The PDK used here is ASAP7 with modified .lib files: the timing, capacitance and power values were changed, while the .lef, .gds and wire RC files are unchanged. All results below are for the modified .lib, and differ from what the original PDK gives.

`src/rtl/param_int_sqrt_finder_pkg.sv`:
```
// Shared types for the integer square root finder.
// State encoding and the even-width check used by parametrised arithmetic units.
package param_int_sqrt_finder_pkg;

  typedef enum logic [1:0] {
    S_IDLE = 2'd0,
    S_CALC = 2'd1,
    S_DONE = 2'd2
  } state_e;

  function automatic bit width_ok(input int w);
    return (w >= 2) && (w % 2 == 0);
  endfunction

endpackage

```
`src/rtl/param_int_sqrt_finder_datapath.sv`:
```
// Restoring digit-by-digit sqrt datapath: opnd/part/root regs, compare-subtract.
// Ports: clk, clr, en_ld/en_step/en_out strobes, a in; sqrt/rem held results out.
module param_int_sqrt_finder_datapath
  import param_int_sqrt_finder_pkg::*;
#(
  parameter int WIDTH = 8
) (
  input  logic               clk,
  input  logic               clr,
  input  logic               en_ld,
  input  logic               en_step,
  input  logic               en_out,
  input  logic [WIDTH-1:0]   a,
  output logic [WIDTH/2-1:0] sqrt,
  output logic [WIDTH/2:0]   rem
);

  localparam int N  = WIDTH / 2;
  localparam int PW = N + 2;

  logic [WIDTH-1:0] opnd_q, opnd_d;
  logic [PW-1:0]    part_q, part_d;
  logic [N-1:0]     root_q, root_d;
  logic [N-1:0]     sqrt_q, sqrt_d;
  logic [N:0]       rem_q, rem_d;

  logic [PW-1:0]    part_sh;
  logic [PW-1:0]    trial;
  logic [PW-1:0]    part_nx;
  logic [N-1:0]     root_nx;
  logic             take;

  always_comb begin
    part_sh = (part_q << 2) | PW'(opnd_q[WIDTH-1 -: 2]);
    trial   = {root_q, 2'b01};
    take    = (part_sh >= trial);
    part_nx = take ? (part_sh - trial) : part_sh;
    root_nx = root_q << 1;
    root_nx[0] = take;

    opnd_d = opnd_q;
    part_d = part_q;
    root_d = root_q;
    sqrt_d = sqrt_q;
    rem_d  = rem_q;

    if (en_ld) begin
      opnd_d = a;
      part_d = '0;
      root_d = '0;
    end else if (en_step) begin
      opnd_d = opnd_q << 2;
      part_d = part_nx;
      root_d = root_nx;
    end

    // Final step result goes straight to the outputs on the same edge.
    if (en_out) begin
      sqrt_d = root_nx;
      rem_d  = part_nx[N:0];
    end
  end

  always_ff @(posedge clk) begin
    if (clr) begin
      opnd_q <= '0;
      part_q <= '0;
      root_q <= '0;
      sqrt_q <= '0;
      rem_q  <= '0;
    end else begin
      opnd_q <= opnd_d;
      part_q <= part_d;
      root_q <= root_d;
      sqrt_q <= sqrt_d;
      rem_q  <= rem_d;
    end
  end

  assign sqrt = sqrt_q;
  assign rem  = rem_q;

endmodule

```
`src/rtl/param_int_sqrt_finder.sv`:
```
// Parametrised unsigned integer sqrt with busy/done handshake, 1 root bit/clock.
// Ports: clk, clr (sync reset), start, a in; busy, done, sqrt, rem out.
module param_int_sqrt_finder
  import param_int_sqrt_finder_pkg::*;
#(
  parameter int WIDTH = 8
) (
  input  logic               clk,
  input  logic               clr,
  input  logic               start,
  input  logic [WIDTH-1:0]   a,
  output logic               busy,
  output logic               done,
  output logic [WIDTH/2-1:0] sqrt,
  output logic [WIDTH/2:0]   rem
);

  localparam int N  = WIDTH / 2;
  localparam int CW = (N > 1) ? $clog2(N) : 1;

  if (!width_ok(WIDTH)) begin : g_bad_width
    $error("param_int_sqrt_finder: WIDTH must be even and >= 2");
  end

  state_e        state_q, state_d;
  logic [CW-1:0] cnt_q, cnt_d;
  logic          en_ld;
  logic          en_step;
  logic          en_out;

  always_comb begin
    state_d = state_q;
    cnt_d   = cnt_q;
    en_ld   = 1'b0;
    en_step = 1'b0;
    en_out  = 1'b0;
    unique case (state_q)
      S_IDLE, S_DONE: begin
        if (start) begin
          state_d = S_CALC;
          cnt_d   = CW'(N - 1);
          en_ld   = 1'b1;
        end else begin
          state_d = S_IDLE;
        end
      end
      S_CALC: begin
        en_step = 1'b1;
        if (cnt_q == '0) begin
          state_d = S_DONE;
          en_out  = 1'b1;
        end else begin
          cnt_d = cnt_q - 1'b1;
        end
      end
      default: begin
        state_d = S_IDLE;
      end
    endcase
  end

  always_ff @(posedge clk) begin
    if (clr) begin
      state_q <= S_IDLE;
      cnt_q   <= '0;
    end else begin
      state_q <= state_d;
      cnt_q   <= cnt_d;
    end
  end

  assign busy = (state_q == S_CALC);
  assign done = (state_q == S_DONE);

  param_int_sqrt_finder_datapath #(
    .WIDTH(WIDTH)
  ) u_dp (
    .clk    (clk),
    .clr    (clr),
    .en_ld  (en_ld),
    .en_step(en_step),
    .en_out (en_out),
    .a      (a),
    .sqrt   (sqrt),
    .rem    (rem)
  );

endmodule
```
`config.mk`:
```
export PLATFORM = asap7
export DESIGN_NAME = param_int_sqrt_finder
export DESIGN_NICKNAME = d
export VERILOG_FILES = /design/src/rtl/param_int_sqrt_finder_pkg.sv /design/src/rtl/param_int_sqrt_finder_datapath.sv /design/src/rtl/param_int_sqrt_finder.sv
export SDC_FILE = /design/constraint.sdc
export NUM_CORES = 1
export LEC_CHECK = 0
export ABC_AREA = 1
export BUFFER_PORTS_ARGS = -buffer_cell BUFx2_ASAP7_75t_R
export CORE_ASPECT_RATIO = 0.7
export CORE_MARGIN = 1
export CORE_UTILIZATION = 38
export CORNER = TC
export CTS_CLUSTER_DIAMETER = 10
export CTS_CLUSTER_SIZE = 28
export DETAILED_ROUTE_END_ITERATION = 12
export SYNTH_ARGS = -nofsm -noshare
export SYNTH_HDL_FRONTEND = slang
export SYNTH_SLANG_ARGS = --single-unit
export TC_NLDM_LIB_FILES = /design/modified/asap7sc7p5t_AO_RVT_TT_nldm_211120.lib /design/modified/asap7sc7p5t_INVBUF_RVT_TT_nldm_220122.lib /design/modified/asap7sc7p5t_OA_RVT_TT_nldm_211120.lib /design/modified/asap7sc7p5t_SIMPLE_RVT_TT_nldm_211120.lib /design/modified/asap7sc7p5t_SEQ_RVT_TT_nldm_220123.lib
```
`constraint.sdc`:
```
# times in ps, capacitances in fF
create_clock -name clk -period 320 [get_ports clk]
set_input_delay 32 -clock clk [delete_from_list [all_inputs] [get_ports clk]]
set_output_delay 32 -clock clk [all_outputs]
set_load 1 [all_outputs]
```
`asap7_excerpts/config.mk`:
```
# From asap7/config.mk (excerpt)
# The design's config.mk overrides what is set with ?=.
export DONT_USE_CELLS          = *x1p*_ASAP7* *xp*_ASAP7*
export DONT_USE_CELLS          += SDF* ICG*
export IO_PLACER_H             ?= M4
export IO_PLACER_V             ?= M5
export PLACE_DENSITY ?= 0.60
export MIN_ROUTING_LAYER       ?= M2
export MIN_CLK_ROUTING_LAYER   ?= M4
export MAX_ROUTING_LAYER       ?= M7
```
`asap7_excerpts/tech.lef`:
```
# From asap7/lef/asap7_tech_1x_201209.lef (excerpt)
LAYER M1
  TYPE ROUTING ;
  DIRECTION VERTICAL ;
  PITCH 0.036 ;
  WIDTH 0.018 ;
END M1
LAYER M2
  TYPE ROUTING ;
  DIRECTION HORIZONTAL ;
  WIDTH 0.018 ;
  PITCH 0.045 0.036 ;
END M2
LAYER M3
  TYPE ROUTING ;
  DIRECTION VERTICAL ;
  PITCH 0.036 ;
  WIDTH 0.018 ;
END M3
LAYER M4
  TYPE ROUTING ;
  DIRECTION HORIZONTAL ;
  PITCH 0.048 ;
  WIDTH 0.024 ;
END M4
LAYER M5
  TYPE ROUTING ;
  DIRECTION VERTICAL ;
  PITCH 0.048 ;
  WIDTH 0.024 ;
END M5
LAYER M6
  TYPE ROUTING ;
  DIRECTION HORIZONTAL ;
  PITCH 0.064 ;
  WIDTH 0.032 ;
END M6
LAYER M7
  TYPE ROUTING ;
  DIRECTION VERTICAL ;
  PITCH 0.064 ;
  WIDTH 0.032 ;
  TYPE ROUTING ;
  DIRECTION VERTICAL ;
END M7
# From asap7/lef/asap7sc7p5t_28_R_1x_220121a.lef (excerpt)
SITE asap7sc7p5t
  CLASS CORE ;
  SIZE 0.054 BY 0.270 ;
END asap7sc7p5t
```
`asap7_excerpts/setRC.tcl`:
```
# From asap7/setRC.tcl (excerpt)
# kohm/um and fF/um, for estimates until the routed wires are extracted.
set_layer_rc -layer M2 -resistance 4.62311E-02 -capacitance 1.84542E-01
set_layer_rc -layer M3 -resistance 3.63251E-02 -capacitance 1.53955E-01
set_layer_rc -layer M4 -resistance 2.03083E-02 -capacitance 1.89434E-01
set_layer_rc -layer M5 -resistance 1.93005E-02 -capacitance 1.71593E-01
set_layer_rc -layer M6 -resistance 1.18619E-02 -capacitance 1.76146E-01
set_layer_rc -layer M7 -resistance 1.25311E-02 -capacitance 1.47030E-01
set_wire_rc -signal -resistance 3.23151E-02 -capacitance 1.73323E-01
set_wire_rc -clock -resistance 5.13971E-02 -capacitance 1.44549E-01
```
`asap7_excerpts/modified/cells.lib`:
```
/* Modified .lib (not the original ASAP7 values) */
/* An excerpt, not the whole library; the values are the modified ones that the flow read. Cells:
   for some kinds of gate, the type with the most total area after synthesis (run 1). Some cells of
   the worst setup path after synthesis (run 1) are included. Delay tables are given for some arcs
   of that path, cut to the rows and columns near its slews and loads. Where several tables fit an
   arc's edges, the slowest sets its delay; tables that set no delay on this path are left out. The
   other tables are samples, cut to their first index points. All files have the units and
   conditions of the first. Everything else is left out. */
/* /design/modified/asap7sc7p5t_AO_RVT_TT_nldm_211120.lib (modified) */
library (asap7sc7p5t_AO_RVT_TT_nldm_211120) {
  delay_model : table_lookup;
  capacitive_load_unit (1,ff);
  leakage_power_unit : "1pW";
  time_unit : "1ps";
  voltage_unit : "1V";
  nom_voltage : 0.7;
  lu_table_template (delay_template_7x7_x1) {
    variable_1 : input_net_transition;
    variable_2 : total_output_net_capacitance;
  }
  cell (AO21x1_ASAP7_75t_R) {
    area : 0.08748;
    leakage_power () {
      value : 151.666;
    }
    pin (Y) {
      direction : output;
      function : "(A1 * A2) + (B)";
      timing () {
        related_pin : "A1";
        timing_sense : positive_unate;
        timing_type : combinational;
        cell_rise (delay_template_7x7_x1) {
          index_1 ("5, 10");
          index_2 ("0.72, 1.44");
          values ( \
            "21.877, 26.171", \
            "23.3307, 27.6225" \
          );
        }
      }
    }
    pin (A1) {
      direction : input;
      capacitance : 0.644989;
    }
    pin (A2) {
      direction : input;
      capacitance : 0.661223;
    }
    pin (B) {
      direction : input;
      capacitance : 0.662055;
    }
  }
}
/* /design/modified/asap7sc7p5t_INVBUF_RVT_TT_nldm_220122.lib (modified) */
library (asap7sc7p5t_INVBUF_RVT_TT_nldm_211120) {
  lu_table_template (delay_template_7x7_x1) {
    variable_1 : input_net_transition;
    variable_2 : total_output_net_capacitance;
  }
  power_lut_template (power_template_7x7_x1) {
    variable_1 : input_transition_time;
    variable_2 : total_output_net_capacitance;
  }
  cell (BUFx2_ASAP7_75t_R) {
    area : 0.0729;
    leakage_power () {
      value : 121.419;
    }
    pin (Y) {
      direction : output;
      function : "A";
      timing () {
        related_pin : "A";
        timing_sense : positive_unate;
        timing_type : combinational;
        cell_rise (delay_template_7x7_x1) {
          index_1 ("5, 10");
          index_2 ("1.44, 2.88, 5.76");
          values ( \
            "17.3105, 20.6996, 26.8069", \
            "19.1276, 22.4455, 28.6647" \
          );
        }
      }
    }
    pin (A) {
      direction : input;
      capacitance : 0.683877;
    }
  }
  cell (INVx1_ASAP7_75t_R) {
    area : 0.04374;
    leakage_power () {
      value : 42.9734;
    }
    pin (Y) {
      direction : output;
      function : "!A";
      timing () {
        related_pin : "A";
        timing_sense : negative_unate;
        timing_type : combinational;
        cell_rise (delay_template_7x7_x1) {
          index_1 ("10, 20, 40");
          index_2 ("0.72, 1.44");
          values ( \
            "7.74243, 10.3382", \
            "10.3179, 13.5891", \
            "13.964, 18.4218" \
          );
        }
      }
      internal_power () {
        related_pin : "A";
        rise_power (power_template_7x7_x1) {
          index_1 ("5, 10");
          index_2 ("0.72, 1.44");
          values ( \
            "0.106987, 0.109786", \
            "0.102289, 0.104929" \
          );
        }
      }
    }
    pin (A) {
      direction : input;
      capacitance : 0.551736;
    }
  }
}
/* /design/modified/asap7sc7p5t_OA_RVT_TT_nldm_211120.lib (modified) */
library (asap7sc7p5t_OA_RVT_TT_nldm_211120) {
  lu_table_template (delay_template_7x7_x1) {
    variable_1 : input_net_transition;
    variable_2 : total_output_net_capacitance;
  }
  power_lut_template (power_template_7x7_x1) {
    variable_1 : input_transition_time;
    variable_2 : total_output_net_capacitance;
  }
  cell (OAI21x1_ASAP7_75t_R) {
    area : 0.11664;
    leakage_power () {
      value : 103.663;
    }
    pin (Y) {
      direction : output;
      function : "(!A1 * !A2) + (!B)";
      timing () {
        related_pin : "A2";
        timing_sense : negative_unate;
        timing_type : combinational;
        cell_rise (delay_template_7x7_x1) {
          index_1 ("20, 40, 80");
          index_2 ("5.76, 11.52, 23.04");
          values ( \
            "29.6237, 48.985, 87.8282", \
            "34.2735, 53.7951, 92.5706", \
            "42.7209, 63.1579, 101.934" \
          );
        }
        cell_fall (delay_template_7x7_x1) {
          index_1 ("10, 20, 40, 80");
          index_2 ("0.72, 1.44, 2.88");
          values ( \
            "7.96083, 9.79437, 13.4059", \
            "9.67362, 11.7433, 15.5316", \
            "12.234, 14.7342, 19.1187", \
            "15.5754, 18.9214, 24.4329" \
          );
        }
      }
      timing () {
        related_pin : "B";
        timing_sense : negative_unate;
        timing_type : combinational;
        when : "(!A1 * A2)";
        cell_fall (delay_template_7x7_x1) {
          index_1 ("40, 80, 160");
          index_2 ("0.72, 1.44");
          values ( \
            "13.9013, 16.9158", \
            "17.9685, 22.046", \
            "23.2916, 28.6876" \
          );
        }
      }
      internal_power () {
        related_pin : "B";
        when : "(!A1 * A2)";
        rise_power (power_template_7x7_x1) {
          index_1 ("5, 10, 20");
          index_2 ("0.72, 1.44, 2.88");
          values ( \
            "0.231211, 0.233694, 0.237684", \
            "0.224476, 0.228974, 0.230608", \
            "0.221549, 0.222864, 0.228049" \
          );
        }
      }
    }
    pin (A1) {
      direction : input;
      capacitance : 1.17914;
    }
    pin (A2) {
      direction : input;
      capacitance : 1.00965;
    }
    pin (B) {
      direction : input;
      capacitance : 1.32573;
    }
  }
}
/* /design/modified/asap7sc7p5t_SIMPLE_RVT_TT_nldm_211120.lib (modified) */
library (asap7sc7p5t_SIMPLE_RVT_TT_nldm_211120) {
  lu_table_template (delay_template_7x7_x1) {
    variable_1 : input_net_transition;
    variable_2 : total_output_net_capacitance;
  }
  cell (AND2x2_ASAP7_75t_R) {
    area : 0.08748;
    leakage_power () {
      value : 184.237;
    }
    pin (Y) {
      direction : output;
      function : "(A * B)";
      timing () {
        related_pin : "A";
        timing_sense : positive_unate;
        timing_type : combinational;
        cell_rise (delay_template_7x7_x1) {
          index_1 ("5, 10");
          index_2 ("1.44, 2.88");
          values ( \
            "20.9951, 24.8666", \
            "22.3038, 26.1636" \
          );
        }
      }
    }
    pin (A) {
      direction : input;
      capacitance : 0.565491;
    }
    pin (B) {
      direction : input;
      capacitance : 0.615797;
    }
  }
  cell (FAx1_ASAP7_75t_R) {
    area : 0.20412;
    leakage_power () {
      value : 142.167;
    }
    pin (CON) {
      direction : output;
      function : "(!A * !B) + (!A * !CI) + (!B * !CI)";
      timing () {
        related_pin : "A";
        timing_sense : negative_unate;
        timing_type : combinational;
        cell_rise (delay_template_7x7_x1) {
          index_1 ("5, 10");
          index_2 ("0.72, 1.44, 2.88");
          values ( \
            "16.9035, 21.8621, 31.725", \
            "18.3115, 23.3174, 33.1682" \
          );
        }
      }
    }
    pin (SN) {
      direction : output;
      function : "(A * B * !CI) + (A * !B * CI) + (!A * B * CI) + (!A * !B * !CI)";
    }
    pin (A) {
      direction : input;
      capacitance : 1.66253;
    }
    pin (B) {
      direction : input;
      capacitance : 1.81701;
    }
    pin (CI) {
      direction : input;
      capacitance : 1.35996;
    }
  }
  cell (NAND2x1_ASAP7_75t_R) {
    area : 0.08748;
    leakage_power () {
      value : 68.4266;
    }
    pin (Y) {
      direction : output;
      function : "(!A) + (!B)";
    }
    pin (A) {
      direction : input;
      capacitance : 1.109;
    }
    pin (B) {
      direction : input;
      capacitance : 1.10917;
    }
  }
  cell (NAND2x2_ASAP7_75t_R) {
    area : 0.1458;
    pin (Y) {
      direction : output;
      function : "(!A) + (!B)";
      timing () {
        related_pin : "A";
        timing_sense : negative_unate;
        timing_type : combinational;
        cell_rise (delay_template_7x7_x1) {
          index_1 ("40, 80, 160");
          index_2 ("1.44, 2.88, 5.76, 11.52");
          values ( \
            "30.7261, 36.6609, 46.5248, 63.3923", \
            "41.9093, 50.2879, 63.5771, 84.5601", \
            "58.3223, 69.4975, 87.5714, 116.769" \
          );
        }
      }
    }
    pin (A) {
      direction : input;
      capacitance : 2.1527;
    }
    pin (B) {
      direction : input;
      capacitance : 2.28426;
    }
  }
  cell (NOR2x1_ASAP7_75t_R) {
    area : 0.08748;
    leakage_power () {
      value : 104.22;
    }
    pin (Y) {
      direction : output;
      function : "(!A * !B)";
      timing () {
        related_pin : "A";
        timing_sense : negative_unate;
        timing_type : combinational;
        cell_rise (delay_template_7x7_x1) {
          index_1 ("5, 10, 20");
          index_2 ("0.72, 1.44");
          values ( \
            "15.1937, 19.7867", \
            "17.6552, 22.2845", \
            "21.5634, 26.7146" \
          );
        }
      }
    }
    pin (A) {
      direction : input;
      capacitance : 0.871183;
    }
    pin (B) {
      direction : input;
      capacitance : 0.884947;
    }
  }
  cell (OR3x1_ASAP7_75t_R) {
    area : 0.08748;
    leakage_power () {
      value : 121.507;
    }
    pin (Y) {
      direction : output;
      function : "(A) + (B) + (C)";
      timing () {
        related_pin : "A";
        timing_sense : positive_unate;
        timing_type : combinational;
        cell_rise (delay_template_7x7_x1) {
          index_1 ("5, 10");
          index_2 ("0.72, 1.44");
          values ( \
            "13.7038, 16.8559", \
            "15.4298, 18.5759" \
          );
        }
      }
    }
    pin (A) {
      direction : input;
      capacitance : 0.544188;
    }
    pin (B) {
      direction : input;
      capacitance : 0.508817;
    }
    pin (C) {
      direction : input;
      capacitance : 0.50908;
    }
  }
  cell (XNOR2x1_ASAP7_75t_R) {
    area : 0.17496;
    pin (Y) {
      direction : output;
      function : "(A * B) + (!A * !B)";
      timing () {
        related_pin : "B";
        timing_sense : positive_unate;
        timing_type : combinational;
        when : "A";
        cell_rise (delay_template_7x7_x1) {
          index_1 ("80, 160");
          index_2 ("0.72, 1.44, 2.88");
          values ( \
            "43.563, 46.5267, 51.558", \
            "54.1378, 57.3014, 62.5365" \
          );
        }
      }
    }
    pin (A) {
      direction : input;
      capacitance : 1.45878;
    }
    pin (B) {
      direction : input;
      capacitance : 1.4557;
    }
  }
  cell (XOR2x2_ASAP7_75t_R) {
    area : 0.16038;
    leakage_power () {
      value : 291.94;
    }
    pin (Y) {
      direction : output;
      function : "(A * !B) + (!A * B)";
    }
    pin (A) {
      direction : input;
      capacitance : 0.884004;
    }
    pin (B) {
      direction : input;
      capacitance : 0.93315;
    }
  }
}
/* /design/modified/asap7sc7p5t_SEQ_RVT_TT_nldm_220123.lib (modified) */
library (asap7sc7p5t_SEQ_RVT_TT_nldm_220123) {
  lu_table_template (delay_template_7x7) {
    variable_1 : input_net_transition;
    variable_2 : total_output_net_capacitance;
  }
  power_lut_template (passive_power_template_7x1) {
    variable_1 : input_transition_time;
  }
  cell (DFFHQNx1_ASAP7_75t_R) {
    area : 0.2916;
    leakage_power () {
      value : 186.087;
    }
    pin (QN) {
      direction : output;
      function : "IQN";
      timing () {
        related_pin : "CLK";
        timing_sense : non_unate;
        timing_type : rising_edge;
        cell_fall (delay_template_7x7) {
          index_1 ("5, 10, 20");
          index_2 ("1.44, 2.88, 5.76");
          values ( \
            "77.9688, 90.7751, 109.912", \
            "80.6444, 93.452, 112.589", \
            "85.6847, 98.4896, 117.632" \
          );
        }
      }
    }
    pin (CLK) {
      direction : input;
      capacitance : 0.512715;
      internal_power () {
        when : "(!D * !QN)";
        fall_power (passive_power_template_7x1) {
          index_1 ("5, 10, 20");
          values ( \
            "0.470546, 0.467732, 0.462895" \
          );
        }
      }
    }
    pin (D) {
      direction : input;
      capacitance : 0.603528;
    }
    ff (IQN,IQNN) {
      clocked_on : "CLK";
      next_state : "!D";
    }
  }
}
```
# results with the modified .lib
Use of the excerpt's cells after synthesis (run 1)
{ "synth_cell_usage": {"columns": ["cell", "n", "total_area_um2"], "rows": [
  ["DFFHQNx1", 29, 8.456],
  ["OAI21x1", 22, 2.566],
  ["INVx1", 54, 2.362],
  ["AO21x1", 24, 2.100],
  ["NOR2x1", 8, 0.700],
  ["NAND2x1", 6, 0.525],
  ["XOR2x2", 3, 0.481],
  ["AND2x2", 5, 0.437],
  ["OR3x1", 5, 0.437],
  ["BUFx2", 3, 0.219],
  ["FAx1", 1, 0.204],
  ["XNOR2x1", 1, 0.175],
  ["NAND2x2", 1, 0.146],
  ["other types (12)", 29, 3.280],
  ["total", 191, 22.089]
]} }

Cell delays on the worst setup path before layout (run 1)
OpenSTA, ideal clock, no wires.
{ "synth_path_start": {"path_type": "register to register", "launch_clock_arrival_ps": 0.0} }
{ "synth_path_arcs": {"columns": ["cell", "arc", "edge_in_out", "input_transition_ps", "load_fF", "arc_delay_ps", "out_arrival_ps"], "rows": [
  ["DFFHQNx1", "CLK -> QN", "rise -> fall", 0.0, 5.42, 105.0, 105.0],
  ["NAND2x2", "A -> Y", "fall -> rise", 78.5, 3.23, 51.4, 156.4],
  ["OAI21x1", "B -> Y", "rise -> fall", 54.2, 0.55, 14.6, 170.9],
  ["INVx1", "A -> Y", "fall -> rise", 15.7, 1.01, 10.4, 181.4],
  ["OAI21x1", "A2 -> Y", "rise -> fall", 12.1, 1.89, 11.3, 192.7],
  ["OAI21x1", "A2 -> Y", "fall -> rise", 23.7, 10.06, 45.0, 237.7],
  ["XNOR2x1", "B -> Y", "rise -> rise", 80.8, 2.02, 48.7, 286.3],
  ["OAI21x1", "A2 -> Y", "rise -> fall", 54.9, 1.06, 14.8, 301.1],
  ["INVx2", "A -> Y", "fall -> rise", 16.4, 0.60, 7.2, 308.3]
]} }
{ "synth_capture": {"arrival_ps": 308.3, "required_time_ps": 297.5, "setup_slack_ps": -10.8} }

# results with the modified .lib
==> results of run 1 <==
==> through the flow <==
stage / setup slack, ps / instance area [um2] / utilization / hold slack, ps / setup TNS, ps
2_1_floorplan: -3.73 / 22.1 / - / 34.8 / -9.92
3_3_place_gp: -2.20 / 26.3 / 0.466 / 53.4 / -2.20
3_5_place_dp: 1.36 / 26.3 / 0.466 / 54.3 / 0
4_1_cts: 1.41 / 27.3 / 0.485 / 8.48 / 0
5_1_grt: 0.420 / 28.0 / 0.498 / 9.93 / 0
6_report: 7.53 / 28.0 / 0.498 / 9.24 / 0
==> repair_timing <==
item | 4_1_cts | 5_1_grt
hold buffers | 4 | 0
setup buffers | 3 | 6
pin swaps | 1 | 4
endpoints found under the setup margin | 4 | 9
gates resized for setup | 0 | 3
endpoints found under the hold margin | 4 | 0
==> Yosys cell counts, types with 3 or more instances <==
library cell  number
BUFx2              3
INVx2              4
OAI21x1           22
AO21x1            24
AO22x1             3
OA21x2             7
NAND2x1            6
XOR2x2             3
OR3x1              5
OA211x2            4
AND2x2             5
INVx1             54
NOR2x1             8
DFFHQNx1          29
==> final cells by class <==
type                       instances  area, um2
fill                             322       28.3
clock buffer                       5      0.365
clock inverter                     3      0.131
inverter                          59       2.70
sequential                        29       8.47
multi-input combinational        100       10.8
tap                               46       1.34
timing repair buffer              50       4.18
==> routing by layer <==
metal / share of wire / GRT usage / vias up / routed length, um
M1: - / - / 697 / -
M2: 0.50 / 0.147 / 835 / 201
M3: 0.40 / 0.0904 / 59 / 160
M4: 0.077 / 0.0254 / 17 / 31
M5: 0.032 / 0.0178 / 0 / 13
M6: 0 / 0 / 0 / 0
M7: 0 / 0 / - / 0
==> logic make-up after synthesis <==
kind of cell | Yosys count | synth area share
compound gates | 63 | 0.308
simple gates | 31 | 0.133
buf+inv | 62 | 0.131
xor+xnor | 4 | 0.0297
fa+ha+maj | 2 | 0.0152
flops | 29 | 0.383
==> worst max-delay path: cells and delay by family, from the launching register on <==
kind | cells | cell delay (ps)
AO/OA/AOI/OAI | 6 | 100
buffers and inverters | 3 | 48
AND/OR/NAND/NOR | 1 | 38
flip-flops | 1 | 109
==> power breakdown <==
group | total, mW | switching (mW) | internal, mW
clock | 0.0540 | 0.0375 | 0.0165
combinational | 0.0884 | 0.0521 | 0.0363
sequential | 0.103 | 0.00540 | 0.0972
total | 0.245 | 0.0949 | 0.150
==> state kept, by name, indices dropped and copies added (netlist names) <==
register,count
u_dp.sqrt,4
u_dp.rem,5
state_q,2
cnt_q,2
u_dp.root_q,4
u_dp.part_q,4
u_dp.opnd_q,8
==> worst min path at each step <==
stage                                   to  slack (ps)
3_3_place_gp   u_dp.opnd_q[6]$_SDFFE_PP0P_          53
6_report       u_dp.opnd_q[6]$_SDFFE_PP0P_           9
2_1_floorplan  u_dp.opnd_q[6]$_SDFFE_PP0P_          35
5_1_grt        u_dp.opnd_q[6]$_SDFFE_PP0P_          10
4_1_cts        u_dp.opnd_q[6]$_SDFFE_PP0P_           8
3_5_place_dp   u_dp.opnd_q[6]$_SDFFE_PP0P_          54
==> run metrics, run 1 <==
unrepaired setup endpoints after global routing false; GP Congestion 0.521; slew margin rel. 0.761; top_reg_cell synth DFFHQNx1; DRC viols 0; status finished clean; reg2reg end u_dp.part_q[3]$_SDFFE_PP0P_; CP arrival 349 ps; Cells after Synth about 190; CP peak stage delay between 100 and 150 ps; Final Max Tran Viols 0; crit path capture type register; vias per cell roughly 5.5; placed cells approximately 270; remaining global-route overflow 0; Power, Total about 250 uW; peak supply drop roughly 3.3 mV; most frequent cells in the layout INVx1, BUFx2, DFFHQNx1; worst r2r src u_dp.opnd_q[6]$_SDFFE_PP0P_; leading cell type in the layout, fill and taps excluded INVx1; final WL 405 um; core area between 50 and 60 um2; Clk Latency, worst-skew pair 52 ps; crit path max fanout 8; worst hold path class in2reg; CP Launch Type register; Die Span Y 8.38 um; R2R depth 10; Worst Tran Pin Value ~76 ps; Final setup viols 0; post-route ant nets 0; antenna cell count 0; share of layout cells above drive strength 1 0.366; flop-to-flop setup slack between 7 and 8 ps; via count 1,608; synthesized flop and latch total 29; fin crit share 0.976; largest net degree at the start of global routing 19; synth-to-layout area growth 26.9%; # IOs 22; synth warn 1; min Tclk post-route 312 ps; Worst Setup SP u_dp.opnd_q[6]$_SDFFE_PP0P_; final-stage net count 257; Non-Filler Instances around 290; CTS root buf BUFx2; Inserted Clock Buffers 5; Setup CP Type reg2reg; die area approximately 93 um2; wire length of the first global-routing pass 662 um; cell mode on critical path OAI21x1; Clock Sinks 29; DR WL/cell 1.39 um; initial drt markers 27; cell taking the most area after synthesis DFFHQNx1; Max Root-Sink Buffers 2; Mapped Area about 22 um2; P_leak 23.2 nW; Syn Area/Cell around 0.12 um2; skew final approximately 4.5 ps; hpwl dp roughly 300 um; PwrDens between 8000 and 9000 nW/um2; Hold Crit Start a[6]; Post-synth ARST share 0; CP endpoint u_dp.part_q[3]$_SDFFE_PP0P_; worst path required time 356 ps; crit path cell chain NAND2x2, OAI21x1, INVx2, OAI21x1, OAI21x1, BUFx6f, OAI21x1, OAI21x1, OAI21x1, INVx1; Clock transition at path regs around 29 ps; vias in the first global route between 1,000 and 1,500; Max-Cap Viols 0; gr usage total 0.0570; Slowest-stage cell, CP DFFHQNx2; Fmax ~3.2 GHz; synth unique cells 25; final-report hold violation count 0; TritonRoute pass-1 iters 2; H-tree depth 2; CTS tree done; initial core utilization 0.392; Seq/Total Area, Yosys 0.383; Area contributors post-synth DFFHQNx1, OAI21x1, INVx1; syn_nets approximately 200; Worst Hold Path Cells 4; num rows 23; die width approximately 11 um; Port Buf Inserts 21; Synth top area share 0.383
Note: power is estimated with default switching activity, not from simulation.
==> run 2, diff against run 1 <==
Settings changed: CTS_BUF_LIST set to BUFx8_ASAP7_75t_R.
# results with the modified .lib
==> run metrics, run 2 (synthesis gave the netlist of run 1 again) <==
status finished clean (unchanged); M2 WL 201 um (unchanged); Hold WS 5.01 ps (was 9.24 ps); wire length of the first global-routing pass 648 um (was 662 um); fin area 27.5 um2 (was 28.0 um2); CTS tree done (unchanged); CP endpoint u_dp.part_q[2]$_SDFFE_PP0P_ (was u_dp.part_q[3]$_SDFFE_PP0P_); FF+latch area 8.47 um2 (unchanged); PwrDens 10,000 nW/um2 (was 8740 nW/um2); Max Root-Sink Buffers 2 (unchanged); final-report hold violation count 0 (unchanged); initial drt markers 35 (was 27); initial core utilization 0.392 (unchanged); CP arrival 337 ps (was 349 ps); Largest delay share family, worst path compound AO/OA/AOI/OAI gates (was flip-flops); die area 93.1 um2 (unchanged); Final Max Tran Viols 0 (unchanged); worst hold path class in2reg (unchanged); num rows 23 (unchanged); crit path capture type register (unchanged); Port Buf Inserts 21 (unchanged); crit path max fanout 5 (was 8); DRC viols 0 (unchanged); reg2reg end u_dp.part_q[2]$_SDFFE_PP0P_ (was u_dp.part_q[3]$_SDFFE_PP0P_); crit path cell chain NAND2x1, OAI21x1, OAI21x1, OAI21x1, NAND2x1, OA21x2, OAI21x1, INVx1 (was NAND2x2, OAI21x1, INVx2, OAI21x1, OAI21x1, BUFx6f, OAI21x1, OAI21x1, OAI21x1, INVx1); Die Span Y 8.38 um (unchanged); Max-Cap Viols 0 (unchanged); M3 WL post-DR 153 um (was 160 um); largest net degree at the start of global routing 19 (unchanged); Setup CP Type reg2reg (unchanged); Largest Register u_dp.opnd_q (unchanged); CP peak stage delay 99 ps (was 109 ps); worst path required time 352 ps (was 356 ps); most frequent cells in the layout INVx1, DFFHQNx1, AO21x1 (was INVx1, BUFx2, DFFHQNx1); DR WL/cell 1.42 um (was 1.39 um); CP Launch Type register (unchanged); Buf+Inv Stages, Crit Path 1 (was 3); cell mode on critical path OAI21x1 (unchanged); hpwl dp 299 um (unchanged); critical path depth 8 (was 10); CTS root buf BUFx8 (was BUFx2); unrepaired setup endpoints after global routing false (unchanged); Worst Setup SP u_dp.root_q[1]$_SDFFE_PP0P_ (was u_dp.opnd_q[6]$_SDFFE_PP0P_); Power, Total 276 uW (was 245 uW); min Tclk post-route 305 ps (was 312 ps); leading cell type in the layout, fill and taps excluded INVx1 (unchanged); skew final 1.86 ps (was 4.48 ps); filler cell count 325 (was 322); TritonRoute pass-1 iters 3 (was 2); slew margin rel. 0.736 (was 0.761); Worst Tran Pin Value 84.5 ps (was 76.3 ps); share of layout cells above drive strength 1 0.319 (was 0.366); M4 wire length 31 um (unchanged); fin crit share 0.954 (was 0.976); Clock transition at path regs 13 ps (was 29 ps); flop-to-flop setup slack 15 ps (was 8 ps); final WL 400 um (was 405 um); # IOs 22 (unchanged); vias per cell 5.54 (was 5.51); Final setup viols 0 (unchanged); gr usage total 0.0566 (was 0.0570); R2R depth 8 (was 10); H-tree depth 2 (unchanged); Clk Latency, worst-skew pair 48 ps (was 52 ps); via count 1,556 (was 1,608); final-stage net count 246 (was 257); Clock Sinks 29 (unchanged); max reg flops 8 (unchanged); post-route ant nets 0 (unchanged); core area 56.3 um2 (unchanged); antenna cell count 0 (unchanged); peak supply drop 3.75 mV (was 3.26 mV); Fmax 3.27 GHz (was 3.20 GHz); Slowest-stage cell, CP DFFHQNx1 (was DFFHQNx2); die width 11.1 um (unchanged); synth-to-layout area growth 24.4% (was 26.9%); vias in the first global route 1,413 (was 1,461); area of the multi-input gates 10.8 um2 (unchanged); GP Congestion 0.521 (unchanged); post-placement cell area 26.3 um2 (unchanged); Inserted Clock Buffers 5 (unchanged); P_leak 22.5 nW (was 23.2 nW); remaining global-route overflow 0 (unchanged); worst r2r src u_dp.root_q[1]$_SDFFE_PP0P_ (was u_dp.opnd_q[6]$_SDFFE_PP0P_)
run 2: power by group:
group | internal (mW) | switching (mW)
Clock | 0.0518 | 0.0402
Combinational | 0.0300 | 0.0498
Sequential | 0.0985 | 0.00576
Total | 0.180 | 0.0958
run 2: routing by layer:
layer,vias up,part of all wire,GRT usage
M1,679,-,-
M3,67,0.38,0.0866
M7,-,0,0
M4,18,0.078,0.0263
M5,0,0.033,0.0206
M2,792,0.50,0.147
M6,0,0,0
run 2: how the worst min path moves through the flow:
stage / startpoint / endpoint / slack, ps / cells after the start
finish: a[6] / u_dp.opnd_q[6]$_SDFFE_PP0P_ / 5 / 3
CTS: a[6] / u_dp.opnd_q[6]$_SDFFE_PP0P_ / 5 / 3
floorplan: a[6] / u_dp.opnd_q[6]$_SDFFE_PP0P_ / 35 / 2
global placement: a[6] / u_dp.opnd_q[6]$_SDFFE_PP0P_ / 53 / 3
global route: a[1] / u_dp.opnd_q[1]$_SDFFE_PP0P_ / 5 / 2
detailed placement: a[6] / u_dp.opnd_q[6]$_SDFFE_PP0P_ / 54 / 3
run 2: worst register-to-register path, delay by kind of cell, from the launching register on:
kind	cells	stage delay (ps)
AND/OR/NAND/NOR	2	82
AO/OA/AOI/OAI	5	100
buffers and inverters	1	8
flip-flops	1	99
run 2: metrics by stage:
| step | instances | setup TNS, ps | utilization | setup WS (ps) |
|---|---|---|---|---|
| finish | 281 | 0 | 0.488 | 14.6 |
| global placement | 271 | -2.20 | 0.466 | -2.20 |
| global route | 281 | 0 | 0.488 | 2.63 |
| CTS | 279 | 0 | 0.484 | 3.11 |
| detailed placement | 271 | 0 | 0.466 | 1.36 |
| floorplan | 191 | -9.92 | - | -3.73 |
run 2: final cells by class:
| class | count | share of cell area |
|---|---|---|
| clock buffers | 5 | 0.0318 |
| clock inverters | 3 | 0.00477 |
| inverters | 59 | 0.0976 |
| multi-input cells | 101 | 0.395 |
| flip-flops and latches | 29 | 0.308 |
| well taps | 46 | 0.0488 |
| repair buffers | 38 | 0.114 |
run 2: repair_timing:
| item | 4_1_cts | 5_1_grt |
|---|---|---|
| setup buffers | 0 | 1 |
| resized for setup | 0 | 0 |
| hold buffers | 0 | 0 |
| setup endpoints to repair | 0 | 8 |
